$ cat config.mk
export PLATFORM = asap7
export DESIGN_NAME = circuit_probe_sequencer
export DESIGN_NICKNAME = d
export VERILOG_FILES = /design/src/rtl/circuit_probe_sequencer.sv
export SDC_FILE = /design/constraint.sdc
export NUM_CORES = 1
export LEC_CHECK = 0
export BUFFER_PORTS_ARGS = -buffer_cell BUFx4_ASAP7_75t_R
export CORE_MARGIN = 1
export CORE_UTILIZATION = 58
export CORNER = BC
export CTS_BUF_LIST = BUFx2_ASAP7_75t_R
export DETAILED_ROUTE_END_ITERATION = 8
export PLACE_DENSITY = 0.86
export SLEW_MARGIN = 20
export SYNTH_ARGS = -nofsm -noshare
export SYNTH_HDL_FRONTEND = slang
export SYNTH_SLANG_ARGS = --single-unit
$ cat constraint.sdc
# times in ps, capacitances in fF
create_clock -name clk -period 280 [get_ports clk]
set_clock_uncertainty 20 [all_clocks]
set_input_delay 0 -clock clk [delete_from_list [all_inputs] [get_ports clk]]
set_output_delay 0 -clock clk [all_outputs]
set_load 2 [all_outputs]
$ cat src/rtl/circuit_probe_sequencer.sv
// Truth-table characterisation sequencer: sweeps every input vector of a small
// combinational circuit, samples its output and grades it against an expected table.
module circuit_probe_sequencer #(
  parameter int N_IN   = 4,
  parameter int SETTLE = 1
) (
  input  logic                 clk,
  input  logic                 reset,
  input  logic                 start,
  input  logic                 abort,
  input  logic [2**N_IN-1:0]   expected,
  input  logic                 q,
  output logic [N_IN-1:0]      vec,
  output logic                 busy,
  output logic                 done,
  output logic [2**N_IN-1:0]   table_out,
  output logic [N_IN:0]        mismatch_cnt,
  output logic [N_IN-1:0]      first_err,
  output logic                 err_valid,
  output logic                 pass
);

  localparam int TW = 2**N_IN;
  localparam logic [3:0]      SETTLE_LD = 4'(SETTLE);
  localparam logic [3:0]      CNT_ONE   = 4'd1;
  localparam logic [N_IN-1:0] IDX_ONE   = N_IN'(1);
  localparam logic [N_IN-1:0] IDX_LAST  = {N_IN{1'b1}};
  localparam logic [N_IN:0]   MC_ZERO   = {(N_IN+1){1'b0}};

  typedef enum logic [1:0] {
    ST_IDLE   = 2'd0,
    ST_SETTLE = 2'd1,
    ST_SAMPLE = 2'd2,
    ST_DONE   = 2'd3
  } state_t;

  state_t          state_r;
  logic [3:0]      cnt_r;
  logic [N_IN-1:0] idx_r;
  logic [TW-1:0]   exp_r;
  logic [N_IN-1:0] vec_r;
  logic            busy_r;
  logic            done_r;
  logic [TW-1:0]   table_r;
  logic [N_IN:0]   mismatch_cnt_r;
  logic [N_IN-1:0] first_err_r;
  logic            err_valid_r;
  logic            pass_r;

  logic            miss_s;
  logic [N_IN:0]   mismatch_next_s;

  // Grade the vector currently being sampled.
  always_comb begin
    miss_s          = (q != exp_r[idx_r]);
    mismatch_next_s = mismatch_cnt_r + {{N_IN{1'b0}}, miss_s};
  end

  // Sweep state machine; every output is a register.
  always_ff @(posedge clk) begin
    if (reset) begin
      state_r        <= ST_IDLE;
      cnt_r          <= 4'd0;
      idx_r          <= {N_IN{1'b0}};
      exp_r          <= {TW{1'b0}};
      vec_r          <= {N_IN{1'b0}};
      busy_r         <= 1'b0;
      done_r         <= 1'b0;
      table_r        <= {TW{1'b0}};
      mismatch_cnt_r <= MC_ZERO;
      first_err_r    <= {N_IN{1'b0}};
      err_valid_r    <= 1'b0;
      pass_r         <= 1'b0;
    end else begin
      done_r <= 1'b0;
      case (state_r)
        ST_IDLE: begin
          if (start && abort) begin
            pass_r <= 1'b0;
          end else if (start) begin
            exp_r          <= expected;
            table_r        <= {TW{1'b0}};
            mismatch_cnt_r <= MC_ZERO;
            first_err_r    <= {N_IN{1'b0}};
            err_valid_r    <= 1'b0;
            pass_r         <= 1'b0;
            idx_r          <= {N_IN{1'b0}};
            vec_r          <= {N_IN{1'b0}};
            cnt_r          <= SETTLE_LD;
            busy_r         <= 1'b1;
            state_r        <= ST_SETTLE;
          end else begin
            vec_r <= {N_IN{1'b0}};
          end
        end
        ST_SETTLE: begin
          if (abort) begin
            state_r <= ST_IDLE;
            busy_r  <= 1'b0;
            vec_r   <= {N_IN{1'b0}};
            pass_r  <= 1'b0;
          end else if (cnt_r == CNT_ONE) begin
            state_r <= ST_SAMPLE;
          end else begin
            cnt_r <= cnt_r - CNT_ONE;
          end
        end
        ST_SAMPLE: begin
          if (abort) begin
            state_r <= ST_IDLE;
            busy_r  <= 1'b0;
            vec_r   <= {N_IN{1'b0}};
            pass_r  <= 1'b0;
          end else begin
            table_r[idx_r] <= q;
            mismatch_cnt_r <= mismatch_next_s;
            if (miss_s && !err_valid_r) begin
              first_err_r <= idx_r;
              err_valid_r <= 1'b1;
            end
            // The last vector ends the sweep; idx never wraps back to 0.
            if (idx_r == IDX_LAST) begin
              state_r <= ST_DONE;
              done_r  <= 1'b1;
              pass_r  <= (mismatch_next_s == MC_ZERO);
              busy_r  <= 1'b0;
              vec_r   <= {N_IN{1'b0}};
            end else begin
              idx_r   <= idx_r + IDX_ONE;
              vec_r   <= idx_r + IDX_ONE;
              cnt_r   <= SETTLE_LD;
              state_r <= ST_SETTLE;
            end
          end
        end
        ST_DONE: begin
          state_r <= ST_IDLE;
        end
        default: begin
          state_r <= ST_IDLE;
          busy_r  <= 1'b0;
        end
      endcase
    end
  end

  assign vec          = vec_r;
  assign busy         = busy_r;
  assign done         = done_r;
  assign table_out    = table_r;
  assign mismatch_cnt = mismatch_cnt_r;
  assign first_err    = first_err_r;
  assign err_valid    = err_valid_r;
  assign pass         = pass_r;

endmodule

==> results by group, run 1 <==
Critical path
  • Critical Path RT: approximately 290 ps
  • Critical path capture point type: flop
  • R2R Setup Slk: around 6.4 ps
  • Launch point of the worst reg-to-reg path: idx_r[2]$_SDFFE_PP0P_
  • Worst-path cell chain: INVx2, OA211x2, OA33x2, AND3x2, OR5x1, OR3x1, AOI221x1
  • Crit-path max cell delay: 52 ps
  • Critical setup path kind: flop to flop
  • Crit-path max FO: 8
  • Worst Path Buf+Inv: 1
  • Critical Path Slowest Stage Cell: DFFHQNx1
  • WP depth: 7
  • Worst Path Arrival: 286 ps
  • CP startpoint kind: flop
  • Worst reg2reg path endpoint: mismatch_cnt[4]$_SDFFE_PP0P_
  • R2r worst-path depth: 7
  • Top delay family on crit path: simple AND/OR/NAND/NOR gates

Cells and area
  • Layout cell share with drive strength beyond 1: 0.4633
  • Antenna diode count: 0
  • Area delta synth->final: 27.64%
  • Final Util: 0.7731
  • Fillers: around 360
  • Final net count: ~540

Die
  • Core box area: 76.98 sq um
  • Std cell rows: 32
  • Ports: 54
  • Die extent in y: between 10 and 15 um
  • Die width: ~11 um
  • Initial Utilization: 0.6057
  • Die area: 120.3 sq um

Outcome
  • Status: completed

Logic synthesis
  • Synth area leaders: DFFHQNx1, AO21x1, OA211x2, NAND2x1, INVx1
  • Post-synthesis sequential area ratio: 0.3690
  • Number of distinct library cells after synthesis: 32
  • Syn Nets: between 400 and 500
  • Synth Register Bits: between 50 and 60
  • Mapped Area: around 47 sq um
  • Share of the synthesized area in the top cell type: 0.3690
  • YS warnings: 1
  • Syn Inst Count: approximately 390
  • Yosys top cell by area: DFFHQNx1
  • Mean Syn Cell Area: ~0.12 sq um

Min path
  • WHS Path Cells: 6
  • Hold Path Sink: pass$_SDFFE_PP0P_
  • Worst hold path startpoint: start
  • Hold Crit Class: input pin to flop

Run
  • # Max-Cap Violations: 0

Timing
  • Period utilization: 0.9772
  • Fin. Hold Viols: 0
  • Setup TNS: 0 ps
  • Max Fclk: 3655 MHz
  • Tmin final: 273.6 ps
  • Slew Viols, Final: 0
  • Setup WS post-layout: 6.388 ps
  • WHS: about 2.0 ps
  • Relative slew slack: 0.6333
  • Worst slew pin tran: 117.3 ps
  • RSZ-0062 raised after global routing: no
  • Finish-stage setup viols: 0

Placed design
  • GP Congestion: about 0.56
  • IO buf count: 53
  • Hpwl dp: 673 um
  • DP Worst Slack: ~12 ps

Clock network
  • Reg clk slew, reported paths: just over 20 ps
  • Root Driver: BUFx2
  • CTS Buffer Depth: 2
  • CTS Sinks: 59
  • Num CTS Buffers: 9
  • TritonCTS clock tree: done
  • Max H-tree Level: 3
  • Postcts setup bufs: 0
  • Worst-Skew Late Latency: 46 ps

Power
  • Pwr dens: between 10000 and 15000 mW/mm^2
  • Leak Pwr: about 0.04 uW
  • Peak VDD IR: ~2500 uV

GRT
  • GRT overflow: 0
  • Largest net degree at the start of global routing: 37
  • Gr usage total: 0.1078
  • First-pass GRT wire length: ~1.7 mm
  • Vias in the first global route: 3789

Routing
  • Avg WL per Cell: around 1.8 um
  • Drt total wl: between 1 and 1.5 mm
  • DRC: 0
  • Total number of vias: between 3k and 4k
  • Initial drt markers: between 80 and 90
  • DR pass1 iterations: 4
  • Detail Route Antenna Nets: 0
  • Vias per cell: about 6.8
[tightest hold or removal path, stage by stage]
cell	delay [ps]
BUFx4	16
OR2x2	15
AO21x1	14
OA21x2	13
NOR2x1	6
OA31x2	16
[synth_stat cells]
cell and number:
AND2x2 20, AND3x1 9, AND3x2 1, AND4x1 3, AND5x1 1, AO21x1 49
AO221x1 1, AO32x1 2, AOI211x1 4, AOI21x1 13, AOI221x1 1, AOI22x1 2
BUFx2 26, BUFx3 1, BUFx6f 1, DFFHQNx1 59, INVx1 54, INVx2 1
NAND2x1 31, NAND3x1 1, NOR2x1 18, OA211x2 28, OA21x2 20, OA31x2 1
OA33x2 2, OAI21x1 7, OAI22x1 2, OR2x2 8, OR3x1 12, OR4x1 4
OR5x1 5, XNOR2x2 2
[registers in the layout, indices dropped and copies added (netlist names)]
signal and flops:
table_out 16, exp_r 16, vec 4, idx_r 4, mismatch_cnt 5, cnt_r 4, state_r 2, done 1
pass 1, busy 1, err_valid 1, first_err 4
[area by class of cell]
| class | instances | area (sq um) | area share |
|---|---|---|---|
| Inverter | 55 | 2.420 | 0.04067 |
| Sequential cell | 59 | 17.20 | 0.2891 |
| Multi-Input combinational cell | 247 | 24.87 | 0.4179 |
| Clock inverter | 5 | 0.2916 | 0.004900 |
| Timing Repair Buffer | 142 | 12.13 | 0.2038 |
| Tap cell | 64 | 1.866 | 0.03136 |
| Clock buffer | 10 | 0.7290 | 0.01225 |
[worst max-delay path by stage]
stage                          start                           end  slack, ps
6_report       idx_r[2]$_SDFFE_PP0P_  mismatch_cnt[4]$_SDFFE_PP0P_          6
5_1_grt        idx_r[2]$_SDFFE_PP0P_  mismatch_cnt[4]$_SDFFE_PP0P_          1
4_1_cts        idx_r[2]$_SDFFE_PP0P_  mismatch_cnt[4]$_SDFFE_PP0P_          9
3_5_place_dp   idx_r[2]$_SDFFE_PP0P_  mismatch_cnt[2]$_SDFFE_PP0P_         12
3_3_place_gp   idx_r[2]$_SDFFE_PP0P_  mismatch_cnt[2]$_SDFFE_PP0P_         18
2_1_floorplan  idx_r[2]$_SDFFE_PP0P_  mismatch_cnt[4]$_SDFFE_PP0P_         28
[power by group]
group          internal (uW)  switching [uW]  leakage (uW)
Sequential               327            7.48       0.00967
Clock                   52.7             118      0.000598
Combinational           60.6            51.2        0.0289
[through the flow]
stage | power, uW | cells | area, sq um
floorplan | 414.0 | 389 | 46.63
global placement | 430.9 | 490 | 52.88
detailed placement | 431.9 | 490 | 52.88
CTS | 610.7 | 582 | 59.52
global route | 630.3 | 582 | 59.52
finish | 616.3 | 582 | 59.52
[routing by layer]
| layer | GRT usage | vias to the layer above | wire length, um |
|---|---|---|---|
| M1 | - | 1574 | - |
| M2 | 0.2240 | 2056 | 352 |
| M3 | 0.2250 | 256 | 527 |
| M4 | 0.03423 | 55 | 100 |
| M5 | 0.03899 | 0 | 45 |
| M6 | 0 | 0 | 0 |
| M7 | 0 | - | 0 |
[cells in the final DEF, fill, tap and decap left out, drive strengths merged]
cell	n
OAI21	7
OA33	2
AND4	3
BUF	152
AOI221	1
OR2	8
OA31	1
AND5	1
OR3	12
AO21	49
AND3	10
OAI22	2
AO221	1
OA211	28
INV	60
NOR2	18
AOI211	4
AOI21	13
OR5	5
AO32	2
DFFHQN	59
AOI22	2
XNOR2	2
NAND2	31
OA21	20
NAND3	1
OR4	4
AND2	20
[cell families (layout without fill, tap and decap cells)]
family          Yosys count  after routing  synth area share
xor+xnor                  2              2          0.006879
simple gates            113            113            0.2198
flops                    59             59            0.3690
compound gates          132            132            0.3068
buf+inv                  83            212           0.09756
[what timing repair did]
action	in CTS	in global routing
hold buffers	77	0
resized for setup	0	0
endpoints found under the hold margin	54	0
No activity file was read; power rests on OpenSTA's default activity.
==> run 2, diff against run 1 <==
--- a/config.mk
+++ b/config.mk
@@ -6,10 +6,13 @@
 export NUM_CORES = 1
 export LEC_CHECK = 0
 export BUFFER_PORTS_ARGS = -buffer_cell BUFx4_ASAP7_75t_R
+export CELL_PAD_IN_SITES_DETAIL_PLACEMENT = 1
+export CELL_PAD_IN_SITES_GLOBAL_PLACEMENT = 2
 export CORE_MARGIN = 1
-export CORE_UTILIZATION = 58
+export CORE_UTILIZATION = 37
 export CORNER = BC
 export CTS_BUF_LIST = BUFx2_ASAP7_75t_R
+export CTS_CLUSTER_DIAMETER = 5
 export DETAILED_ROUTE_END_ITERATION = 8
 export PLACE_DENSITY = 0.86
 export SLEW_MARGIN = 20
==> run 2 against run 1 <==
The flow now finishes with violations (negative hold slack). First-iteration DRC count is 82% higher. Combinational power barely moved. Critical path depth up 1. Maximum frequency up 0.71%. Setup slack improved by 1.9 ps. Worst hold slack worse by 2.5 ps. Power grew 1.8%. Final cell count up 3.3%. Flip-flop and latch count stayed put. Via count fell by 1.8%. Clock power up 6%. Non-clock buffer count did not move.
==> results by group, run 2 (synthesis results as in run 1) <==
Clock network
  • Reg clk slew, reported paths: 24 ps (+3 ps)
  • Max H-tree Level: 3 (unchanged)
  • CTS Buffer Depth: 2 (unchanged)
  • CTS Sinks: 59 (unchanged)
  • Worst-Skew Late Latency: 45 ps (about the same)
  • Postcts setup bufs: 0 (unchanged)
  • TritonCTS clock tree: done
  • Root Driver: BUFx2
  • Num CTS Buffers: 9 (unchanged)

Critical path
  • Critical Path RT: 293 ps (about the same)
  • Launch point of the worst reg-to-reg path: idx_r[0]$_SDFFE_PP0P_
  • Worst Path Arrival: 285 ps (about the same)
  • Crit-path max FO: 17 (+9)
  • R2r worst-path depth: 8 (+1)
  • CP Capture Point: mismatch_cnt[4]$_SDFFE_PP0P_
  • Worst Setup SP: idx_r[0]$_SDFFE_PP0P_
  • CP startpoint kind: flop
  • R2R Setup Slk: 8 ps (+2 ps)
  • Critical path capture point type: flop
  • Critical setup path kind: flop to flop
  • Worst reg2reg path endpoint: mismatch_cnt[4]$_SDFFE_PP0P_

Routing
  • Vias per cell: 6.439 (-4.9%)
  • Initial drt markers: 153 (+82%)
  • DRC: 0 (unchanged)
  • Detail Route Antenna Nets: 0 (unchanged)
  • DR pass1 iterations: 4 (unchanged)
  • Drt total wl: 1.145 mm (+12%)
  • Avg WL per Cell: 1.905 um (+8.1%)
  • Total number of vias: 3870 (-1.8%)

Placed design
  • Placed instance area: 53.64 sq um (+1.4%)
  • Inst Count DP: 510 (+4.1%)
  • DP Worst Slack: 15.19 ps (+3.047 ps)
  • IO buf count: 53 (unchanged)
  • GP Congestion: 0.5300 (-6.1%)
  • Hpwl dp: 760.4 um (+13%)

Timing
  • WHS: -0.4066 ps (-2.453 ps)
  • Fin. Hold Viols: 1 (+1)
  • Setup WS post-layout: 8.325 ps (+1.937 ps)
  • Setup TNS: 0 ps (unchanged)
  • Period utilization: 0.9703 (-0.006917)
  • Slew Viols, Final: 0 (unchanged)
  • Max Fclk: 3681 MHz (+0.71%)
  • Tmin final: 271.7 ps (-1.937 ps)
  • Finish-stage setup viols: 0 (unchanged)
  • Worst slew pin tran: 159.2 ps (+41.88 ps)
  • Relative slew slack: 0.5025 (-0.1309)
  • RSZ-0062 raised after global routing: no

Cells and area
  • Most common cell after layout, fill and taps aside: BUFx2
  • Area delta synth->final: 29.17%
  • Antenna diode count: 0 (unchanged)
  • Fillers: 895 (+150%)
  • Final net count: 535 (unchanged)
  • Commonest non-fill, non-tap cells in the layout: BUFx2, DFFHQNx1, INVx1, BUFx4, AO21x1
  • Non-Filler Instances: 601 (+3.3%)
  • Finished Cell Area: 60.23 sq um (+1.2%)
  • Layout cell share with drive strength beyond 1: 0.4644 (+0.001034)

GRT
  • GRT overflow: 0 (unchanged)
  • Largest net degree at the start of global routing: 32 (-14%)
  • First-pass GRT wire length: 1.858 mm (+9.1%)
  • Gr usage total: 0.08180 (-0.02604)
  • Vias in the first global route: 3871 (+2.2%)

Die
  • Initial Utilization: 0.3768 (-0.2289)
  • Die extent in y: 13.23 um (+21%)
  • Std cell rows: 41 (+28%)
  • Die width: 13.23 um (+21%)
  • Core box area: 123.7 sq um (+61%)
  • Die area: 174.9 sq um (+45%)
  • Ports: 54 (unchanged)

Outcome
  • Status: finished, violations left
  • Failing checks: negative hold slack

Power
  • Peak VDD IR: 5562 uV (+120%)
  • Pwr dens: 10410 mW/mm^2 (+0.56%)
  • Leak Pwr: 0.03951 uW (+0.92%)

Run
  • # Max-Cap Violations: 0 (unchanged)

Min path
  • Hold Crit Class: input pin to flop
run 2: how the worst min path moves through the flow:
stage	from	end	slack, ps	cells after the start
final	reset	mismatch_cnt[1]$_SDFFE_PP0P_	-0.4	5
after CTS	reset	cnt_r[2]$_SDFFE_PP0P_	3	5
after floorplan	reset	done$_SDFF_PP0_	-16	2
after global routing	reset	cnt_r[2]$_SDFFE_PP0P_	2	5
after global placement	abort	state_r[1]$_SDFFE_PP0P_	7	3
after detailed placement	abort	state_r[1]$_SDFFE_PP0P_	7	3
run 2: area by class of cell:
cell class              instances  area, sq um  area share
clock buffers                  12       0.8748     0.01452
clock inverters                 4       0.2479    0.004115
inverters                      55        2.420     0.04018
multi-input cells             247        24.87      0.4130
flip-flops and latches         59        17.20      0.2856
well taps                      82        2.391     0.03970
repair buffers                142        12.22      0.2029
run 2: per-layer routing:
metal  up-vias  GRT usage  wire length, um
M6           0          0                0
M1        1575          -                -
M5           0    0.02797               45
M7           -          0                0
M4          44    0.02316               65
M3         166     0.1724              583
M2        2085     0.1754              450
run 2: worst max-delay path: stages, from the launching register on:
cell,delay [ps]
DFFHQNx1,45
BUFx6f,21
NAND2x1,8
OA211x2,26
OA33x2,31
AND3x2,18
OR5x1,49
OR3x1,26
AOI221x1,11
run 2: timing repair:
action                                 CTS  global route
gates resized for setup                  0             0
hold buffers                            75             0
endpoints found under the hold margin   54             0
run 2: per-stage QoR:
| step | util | power (uW) |
|---|---|---|
| 2_1_floorplan | - | 414.0 |
| 4_1_cts | 0.4867 | 625.1 |
| 6_report | 0.4867 | 627.1 |
| 3_5_place_dp | 0.4335 | 433.6 |
| 5_1_grt | 0.4867 | 643.9 |
| 3_3_place_gp | 0.4335 | 433.1 |
run 2: power breakdown:
part	internal, uW	switching (uW)	leakage [uW]	total [uW]
registers	327	7.51	0.00967	334
logic	60.7	51.5	0.0292	112
clock network	61.3	120	0.000669	181
total	449	179	0.0395	627
==> run 3, diff against run 2 <==
--- a/config.mk
+++ b/config.mk
@@ -9,12 +9,12 @@
 export CELL_PAD_IN_SITES_DETAIL_PLACEMENT = 1
 export CELL_PAD_IN_SITES_GLOBAL_PLACEMENT = 2
 export CORE_MARGIN = 1
-export CORE_UTILIZATION = 37
+export CORE_UTILIZATION = 25
 export CORNER = BC
 export CTS_BUF_LIST = BUFx2_ASAP7_75t_R
 export CTS_CLUSTER_DIAMETER = 5
 export DETAILED_ROUTE_END_ITERATION = 8
-export PLACE_DENSITY = 0.86
+export PLACE_DENSITY = 0.64
 export SLEW_MARGIN = 20
 export SYNTH_ARGS = -nofsm -noshare
 export SYNTH_HDL_FRONTEND = slang
==> run 3 against run 2 <==
Global-route usage is 1.9 points lower. Critical endpoint unchanged. Flip-flop and latch count unchanged. Largest cell class unchanged. Highest routed layer unchanged. Power down 0.11%. Non-clock buffer count rose by 2. The run now ends clean.
==> results by group, run 3 (synthesis results as in run 1) <==
Outcome
  • Status: completed

Power
  • Final Total Pwr: 626.5 uW (-0.11%)
  • Leak Pwr: 0.03937 uW (-0.35%)
  • Peak VDD IR: 1660 uV (-70%)
  • Pwr dens: 10300 mW/mm^2 (-1.1%)

Critical path
  • Crit-path max FO: 16 (-1)
  • Critical path capture point type: flop
  • Worst Setup SP: idx_r[0]$_SDFFE_PP0P_
  • Worst Path Arrival: 285 ps (about the same)
  • Critical Path RT: 297 ps (+4 ps)
  • Launch point of the worst reg-to-reg path: idx_r[0]$_SDFFE_PP0P_
  • Worst Path Buf+Inv: 1 (unchanged)
  • CP startpoint kind: flop
  • Worst-path cell chain: BUFx6f, NAND2x1, OA211x2, OA33x2, AND3x2, OR5x1, OR3x1, AOI221x1
  • Crit-path max cell delay: 49 ps (about the same)
  • Top delay family on crit path: simple AND/OR/NAND/NOR gates
  • Critical Path Slowest Stage Cell: OR5x1
  • Critical setup path kind: flop to flop

Clock network
  • Num CTS Buffers: 9 (unchanged)
  • Root Driver: BUFx2
  • Max H-tree Level: 3 (unchanged)
  • Postcts setup bufs: 0 (unchanged)
  • CTS Buffer Depth: 2 (unchanged)
  • CTS Sinks: 59 (unchanged)
  • Post-CTS Resized: 0 (unchanged)
  • TritonCTS clock tree: done
  • Hold_buf cts: 77 (+2.7%)
  • Reg clk slew, reported paths: 24 ps (about the same)
  • Worst-Skew Late Latency: 46 ps (about the same)

Timing
  • Setup TNS: 0 ps (unchanged)
  • Slew Viols, Final: 0 (unchanged)
  • Relative slew slack: 0.6129 (+0.1105)
  • RSZ-0062 raised after global routing: no
  • Worst slew pin tran: 123.9 ps (-35.35 ps)
  • Max Fclk: 3735 MHz (+1.5%)
  • Finish-stage setup viols: 0 (unchanged)
  • Tmin final: 267.7 ps (-3.926 ps)
  • Fin. Hold Viols: 0 (-1)
  • Period utilization: 0.9562 (-0.01402)

Routing
  • Vias per cell: 6.279 (-2.5%)
  • DRT M2 WL: 530 um (+18%)
  • Avg WL per Cell: 1.965 um (+3.1%)
  • DRC: 0 (unchanged)
  • Drt total wl: 1.220 mm (+6.6%)
  • DR pass1 iterations: 4 (unchanged)
  • Detail Route Antenna Nets: 0 (unchanged)
  • Total number of vias: 3899 (+0.75%)
  • M4 WL: 61 um (-6.2%)
  • Routed wl M3: 587 um (+0.69%)
  • Initial drt markers: 78 (-49%)

Min path
  • Worst hold path startpoint: q
  • Hold Crit Class: input pin to flop

Cells and area
  • Most common cell after layout, fill and taps aside: BUFx2
  • Multi-input logic area: 24.87 sq um (unchanged)
  • Commonest non-fill, non-tap cells in the layout: BUFx2, DFFHQNx1, INVx1, BUFx4, AO21x1
  • Non-Filler Instances: 621 (+3.3%)
  • FF/Latch Area: 17.20 sq um (unchanged)
  • Layout cell share with drive strength beyond 1: 0.4664 (+0.002056)
  • Antenna diode count: 0 (unchanged)
  • Fillers: 1114 (+24%)
  • Area delta synth->final: 30.46%
  • Final net count: 537 (+0.37%)

Die
  • Std cell rows: 50 (+22%)
  • Initial Utilization: 0.2538 (-0.1230)
  • Die extent in y: 15.66 um (+18%)
  • Ports: 54 (unchanged)
  • Die area: 245.1 sq um (+40%)
  • Die width: 15.66 um (+18%)
  • Core box area: 183.7 sq um (+48%)

GRT
  • GRT overflow: 0 (unchanged)
  • First-pass GRT wire length: 1.914 mm (+3.0%)
  • Gr usage total: 0.06252 (-0.01928)
  • Vias in the first global route: 3858 (-0.34%)
  • Largest net degree at the start of global routing: 37 (+16%)

Placed design
  • GP Congestion: 0.5357 (+1.1%)
  • Inst Count DP: 528 (+3.5%)
  • Hpwl dp: 825.6 um (+8.6%)
  • IO buf count: 53 (unchanged)

Run
  • # Max-Cap Violations: 0 (unchanged)
==> run 3: cell count changes in the layout (fill, tap and decap cells not counted), sizes merged <==
cell / delta
BUF: +2
==> run 3: worst paths after layout <==
kind	endpoint	slack (ps)	cells after the start
setup / recovery	mismatch_cnt[4]$_SDFFE_PP0P_	12	8
setup reg to reg	mismatch_cnt[4]$_SDFFE_PP0P_	12	8
hold / removal	mismatch_cnt[0]$_SDFFE_PP0P_	2	6
hold reg to reg	mismatch_cnt[4]$_SDFFE_PP0P_	26	1
==> run 3: report_power, final <==
group / total [uW] / leakage (uW) / switching [uW] / internal, uW
combinational: 113 / 0.0290 / 51.9 / 60.7
sequential: 334 / 0.00967 / 7.09 / 327
clock: 180 / 0.000652 / 120 / 60.5
==> run 3: tightest hold or removal path, cell delays in order <==
cell and delay, ps:
BUFx2 10, BUFx4 17, BUFx2 17, AOI21x1 10
OR3x1 14, AOI211x1 12
==> run 3: cell type report <==
cell class	count	area share
clock buffer	12	0.01438
clock inverter	4	0.003835
inverter	55	0.03979
multi-input combinational	247	0.4089
sequential	59	0.2828
tap	100	0.04794
timing repair buffer	144	0.2023
==> run 3: metal layers <==
layer  track usage  up-vias  part of all wire
M2          0.1424     2146              0.43
M4         0.01674       42             0.050
M3          0.1220      132              0.48
M6               0        0                 0
M1               -     1579                 -
M7               0        -                 0
M5         0.02310        0             0.033
==> run 3: stage by stage <==
stage	hold WS (ps)	worst slack (ps)	instance area, sq um	util
floorplan	-16.40	27.69	46.63	-
global placement	6.510	20.03	54.11	0.2945
detailed placement	6.608	16.11	54.11	0.2945
CTS	0.5251	13.94	60.83	0.3311
global route	0.4221	6.697	60.83	0.3311
finish	2.196	12.25	60.83	0.3311
